**src/rtl/sprite_opacity_reader_pkg.sv**
```systemverilog
// sprite_opacity_reader_pkg: shared sprite geometry, SRAM widths, bitmap bases and FSM state type
package sprite_opacity_reader_pkg;
  localparam int IMAGE_SIZE = 32;
  localparam int DATA_W = 16;
  localparam int ADDR_W = 20;
  localparam int READ_LAT = 2;
  localparam logic [ADDR_W-1:0] CAR1_BASE = 20'h00000;
  localparam logic [ADDR_W-1:0] CAR2_BASE = 20'h00040;
  localparam int WPR = IMAGE_SIZE / DATA_W;
  localparam int ROW_W = $clog2(IMAGE_SIZE);
  localparam int WORD_W = WPR > 1 ? $clog2(WPR) : 1;
  typedef enum logic [1:0] {S_IDLE, S_ISSUE, S_WAIT, S_PRESENT} state_t;
endpackage

```
**src/rtl/sram_read_pipe.sv**
```systemverilog
// sram_read_pipe: fixed-latency valid/tag shift register tracking in-flight SRAM reads
module sram_read_pipe #(
  parameter int DEPTH = 2,
  parameter int TAG_W = 1
) (
  input  logic             i_clk,
  input  logic             i_rst_n,
  input  logic             i_flush,
  input  logic             i_valid,
  input  logic [TAG_W-1:0] i_tag,
  output logic             o_valid,
  output logic [TAG_W-1:0] o_tag,
  output logic             o_pending
);
  logic [DEPTH-1:0] valid_q, valid_d;
  logic [DEPTH*TAG_W-1:0] tag_q, tag_d;
  // newest entry enters at the top stage, stage 0 is the one being sampled
  always_comb begin
    valid_d = i_flush ? '0 : (valid_q >> 1) | (DEPTH'(i_valid) << (DEPTH - 1));
    tag_d = i_flush ? '0 : (tag_q >> TAG_W) | ((DEPTH*TAG_W)'(i_tag) << ((DEPTH - 1) * TAG_W));
  end
  always_ff @(posedge i_clk or negedge i_rst_n) begin
    if (!i_rst_n) begin
      valid_q <= '0;
      tag_q <= '0;
    end else begin
      valid_q <= valid_d;
      tag_q <= tag_d;
    end
  end
  assign o_valid = valid_q[0];
  assign o_tag = tag_q[TAG_W-1:0];
  assign o_pending = |(valid_q >> 1);
endmodule

```
**src/rtl/sprite_opacity_reader.sv**
```systemverilog
// sprite_opacity_reader: fetches a car opacity bitmap from SRAM and presents it row by row
module sprite_opacity_reader
  import sprite_opacity_reader_pkg::*;
(
  input  logic                  i_clk,
  input  logic                  i_rst_n,
  input  logic                  i_start,
  input  logic                  i_car_sel,
  input  logic                  i_abort,
  input  logic                  i_grant,
  output logic [ADDR_W-1:0]     o_sram_addr,
  output logic                  o_sram_rd,
  input  logic [DATA_W-1:0]     i_sram_data,
  output logic [IMAGE_SIZE-1:0] o_row_data,
  output logic [ROW_W-1:0]      o_row_idx,
  output logic                  o_row_valid,
  input  logic                  i_row_ready,
  output logic                  o_busy,
  output logic                  o_done
);
  state_t state_q, state_d;
  logic [ROW_W-1:0] row_q, row_d;
  logic [WORD_W-1:0] word_q, word_d;
  logic sel_q, sel_d, done_q, done_d;
  logic [IMAGE_SIZE-1:0] data_q, data_d;
  logic rd, abort, p_valid, p_pending;
  logic [WORD_W-1:0] p_tag;
  logic [ADDR_W-1:0] addr;
  assign abort = i_abort && state_q != S_IDLE;
  assign rd = state_q == S_ISSUE && i_grant && !i_abort;
  assign addr = (sel_q ? CAR2_BASE : CAR1_BASE) + ADDR_W'(row_q) * ADDR_W'(WPR) + ADDR_W'(word_q);
  sram_read_pipe #(.DEPTH(READ_LAT), .TAG_W(WORD_W)) u_pipe (
    .i_clk(i_clk),
    .i_rst_n(i_rst_n),
    .i_flush(abort),
    .i_valid(rd),
    .i_tag(word_q),
    .o_valid(p_valid),
    .o_tag(p_tag),
    .o_pending(p_pending)
  );
  always_comb begin
    state_d = state_q;
    row_d = row_q;
    word_d = word_q;
    sel_d = sel_q;
    done_d = 1'b0;
    data_d = p_valid ? (data_q & ~(IMAGE_SIZE'({DATA_W{1'b1}}) << (int'(p_tag) * DATA_W)))
                       | (IMAGE_SIZE'(i_sram_data) << (int'(p_tag) * DATA_W)) : data_q;
    if (abort) begin
      state_d = S_IDLE;
      row_d = '0;
      word_d = '0;
      data_d = '0;
    end else begin
      case (state_q)
        S_IDLE: if (i_start && !i_abort) begin
          state_d = S_ISSUE;
          sel_d = i_car_sel;
          row_d = '0;
          word_d = '0;
        end
        S_ISSUE: if (rd) begin
          state_d = word_q == WORD_W'(WPR - 1) ? S_WAIT : S_ISSUE;
          word_d = word_q == WORD_W'(WPR - 1) ? word_q : word_q + 1'b1;
        end
        S_WAIT: state_d = p_pending ? S_WAIT : S_PRESENT;
        S_PRESENT: if (i_row_ready) begin
          if (row_q == ROW_W'(IMAGE_SIZE - 1)) begin
            state_d = S_IDLE;
            done_d = 1'b1;
            row_d = '0;
          end else begin
            state_d = S_ISSUE;
            row_d = row_q + 1'b1;
            word_d = '0;
          end
        end
        default: state_d = S_IDLE;
      endcase
    end
  end
  always_ff @(posedge i_clk or negedge i_rst_n) begin
    if (!i_rst_n) begin
      state_q <= S_IDLE;
      row_q <= '0;
      word_q <= '0;
      sel_q <= 1'b0;
      done_q <= 1'b0;
      data_q <= '0;
    end else begin
      state_q <= state_d;
      row_q <= row_d;
      word_q <= word_d;
      sel_q <= sel_d;
      done_q <= done_d;
      data_q <= data_d;
    end
  end
  assign o_sram_rd = rd;
  assign o_sram_addr = rd ? addr : '0;
  assign o_row_data = data_q;
  assign o_row_idx = row_q;
  assign o_row_valid = state_q == S_PRESENT;
  assign o_busy = state_q != S_IDLE;
  assign o_done = done_q;
endmodule
```
**config.mk**
```make
export PLATFORM = ihp-sg13g2
export DESIGN_NAME = sprite_opacity_reader
export DESIGN_NICKNAME = d
export VERILOG_FILES = /design/src/rtl/sprite_opacity_reader_pkg.sv /design/src/rtl/sram_read_pipe.sv /design/src/rtl/sprite_opacity_reader.sv
export SDC_FILE = /design/constraint.sdc
export NUM_CORES = 1
export LEC_CHECK = 0
export BUFFER_PORTS_ARGS = -buffer_cell sg13g2_buf_2
export CAP_MARGIN = 20
export CORE_ASPECT_RATIO = 0.6
export CORE_MARGIN = 30
export CORE_UTILIZATION = 35
export DETAILED_ROUTE_END_ITERATION = 10
export PLACE_DENSITY = 0.62
export RECOVER_POWER = 25
export SKIP_CTS_REPAIR_TIMING = 1
export SYNTH_ARGS = -nofsm -noshare
export SYNTH_HDL_FRONTEND = slang
export SYNTH_SLANG_ARGS = --single-unit
```
**constraint.sdc**
```tcl
create_clock -name i_clk -period 2.2 [get_ports i_clk]
set_clock_uncertainty 0.05 [all_clocks]
set_input_delay 0.22 -clock i_clk [delete_from_list [all_inputs] [get_ports i_clk]]
set_output_delay 0.22 -clock i_clk [all_outputs]
set_load 0.01 [all_outputs]
```
==> run summary <==
final worst path period share - 0.699
Ant. Diodes - 0
drt wl/cell - 29.0 microns
Sink Count - 46
dominant cells by area after synthesis - dfrbpq_1 (58%), nand2_1 (13%), a21oi_1 (8.4%), buf_1 (4.1%), and2_1 (2.8%)
R2R Path End - o_row_idx[3]
Hold Crit Depth - 3
# H-tree levels - 3
TritonCTS Buffers - 9
dpl ws - 0.905 ns
Hold Path Class - in2reg
Initial Util - 0.362
pwr dens - 413 mW/mm^2
synthesized area per cell - 16.3 sq um
fin. max-slew vios - 0
initial antenna violation count - 0
kind of critical path - reg2out
most frequent cell after synthesis - nand2_1
status - finished clean
reg2reg start - state_q[1]
gr usage total - 0.0470
DR vias/cell - 5.55
Clock Root Buffer - buf_4
WL Metal3 - 5.05 mm
Yosys cell types - 25
max-fanout violation count - 0
Seq/Total Area, Yosys - 0.577
GP Congestion - 0.541
final worst slack - 0.663 ns
Metal4 WL - 31 microns
Synth-to-Final Area Change - 21.0%
clock transition at the registers of the reported paths - 0.05 ns
Most used DFF post-synth - dfrbpq_1
die area - 0.0278 sq mm
largest net degree at the start of global routing - 9
Max clock buf depth - 2
CTS tree - built
Worst-Skew Late Latency - 0.23 ns
port buffer count - 70
max_cap viols - 0
DR iter-0 viols - 72
Pre-antenna DRT Iters - 4
Synth Instances - 239
Worst Tran Pin Value - 0.369 ns
post-route cell area - 0.00472 sq mm
timing endpoint of the critical path - o_sram_addr[1]
maximum VDD drop - 5.18 mV
Ys Warns - 1
Ports - 84
Critical Path Start Type - register
area leader, netlist - dfrbpq_1
Routed WL - 9.62 mm
die height - 142 microns
area share of the largest cell type after synthesis - 0.577
R2R setup slack - 0.99 ns
Vias - 1844
post-layout min period - 1.54 ns
Max-slew headroom - 0.853
leakage power - 394 nW
layout cell share with drive strength beyond 1 - 0.241
crit path capture type - output pin
Yosys reg bits - 46
final routed DRC violation total - 0
CP Max Fanout - 8
global-route wire length before repair - 14.0 mm
Post-Syn Area - 0.00390 sq mm
row cnt - 21
commonest cells in the synthesized netlist - nand2_1 (69), dfrbpq_1 (46), a21oi_1 (36)
WP data required - 1.93 ns
core area - 0.0108 sq mm
worst-case reg-to-reg path depth - 5
Final Setup Violations - 0
crit path from - state_q[1]
maximum clock frequency - 0.651 GHz
n_taps - 0
RSZ-0062 raised after global routing - false
Final Hold Violating Endpoints - 0
post-route antenna net violation count - 0
Post-DP Area - 0.00458 sq mm
HPWL after DPL - 8.00 mm
Metal2 WL - 4.54 mm
Setup TNS - 0 ns
grt ovf - 0
fill cell count - 700
fin nets - 355
Die Wd - 196 microns
vias in the first global route - 1970
crit path DAT - 1.27 ns
## how the worst min path moves through the flow
| stage | from | endpoint | slack [ns] |
|---|---|---|---|
| floorplan | u_pipe.tag_q[1] | u_pipe.tag_q[0] | 0.20 |
| global placement | u_pipe.tag_q[1] | u_pipe.tag_q[0] | 0.21 |
| detailed placement | u_pipe.tag_q[1] | u_pipe.tag_q[0] | 0.21 |
| CTS | i_sram_data[15] | o_row_data[15] | 0.09 |
| global route | i_sram_data[6] | o_row_data[6] | 0.08 |
| finish | i_sram_data[4] | o_row_data[4] | 0.11 |
## layout by cell type (no fill, tap or decap), types with 5 or more instances in the layout
| cell type | netlist | layout |
|---|---|---|
| inv_1 | 5 | 7 |
| o21ai_1 | 11 | 11 |
| nor2b_1 | 5 | 5 |
| and2_1 | 12 | 12 |
| a21oi_1 | 36 | 36 |
| buf_1 | 22 | 24 |
| tielo | 1 | 13 |
| nand2_1 | 69 | 69 |
| dfrbpq_1 | 46 | 46 |
| buf_2 | 0 | 70 |
| buf_4 | 1 | 9 |
| nor2_1 | 9 | 9 |
## state kept, by name (all words and copies together), names as in the netlist
name	flops
o_done	1
o_row_data	32
o_row_idx	5
sel_q	1
state_q	2
u_pipe.tag_q	2
u_pipe.valid_q	2
word_q	1
## report_power, final
part,switching [W],internal (W)
combinational,0.000164,0.000121
sequential,0.0000448,0.00128
clock,0.000183,0.000153
## critical path, cell delays in order (launching register included)
cell      delay [ns]
dfrbpq_1        0.21
buf_1           0.14
nor2b_1         0.15
and3_1          0.17
buf_1           0.15
and2_1          0.12
buf_2           0.09
## per-stage QoR
stage	total power [W]	util	instances	hold WS, ns
after global placement	0.00163	0.425	321	0.210
after global routing	0.00203	0.438	332	0.0818
final	0.00195	0.438	332	0.109
after CTS	0.00197	0.438	332	0.0945
after detailed placement	0.00164	0.425	321	0.206
after floorplan	0.00149	-	251	0.196
## metal layers
metal   global-route usage  part of all wire
Metal5                   0                 0
Metal4                   0            0.0032
Metal2               0.101              0.47
Metal3              0.0883              0.53
## cell families (layout without fill, tap and decap cells)
| family | count (synthesis) | after routing | share of synthesized area |
|---|---|---|---|
| AND/OR/NAND/NOR | 109 | 109 | 0.222 |
| AO/OA/AOI/OAI | 52 | 52 | 0.126 |
| flip-flops | 46 | 46 | 0.577 |
| buffers and inverters | 29 | 110 | 0.0632 |
| multiplexers | 2 | 2 | 0.00976 |
| other | 1 | 13 | 0.00186 |
## layout make-up
class	count	area, sq um	share of cell area
Multi-Input combinational cell	163	1400	0.296
Timing Repair Buffer	94	809	0.171
Sequential cell	46	2250	0.477
Inverter	5	27.2	0.00576
Clock inverter	2	10.9	0.00231
Clock buffer	9	131	0.0277
Tie cell	13	94.3	0.0200
No activity file was read; power rests on OpenSTA's default activity.
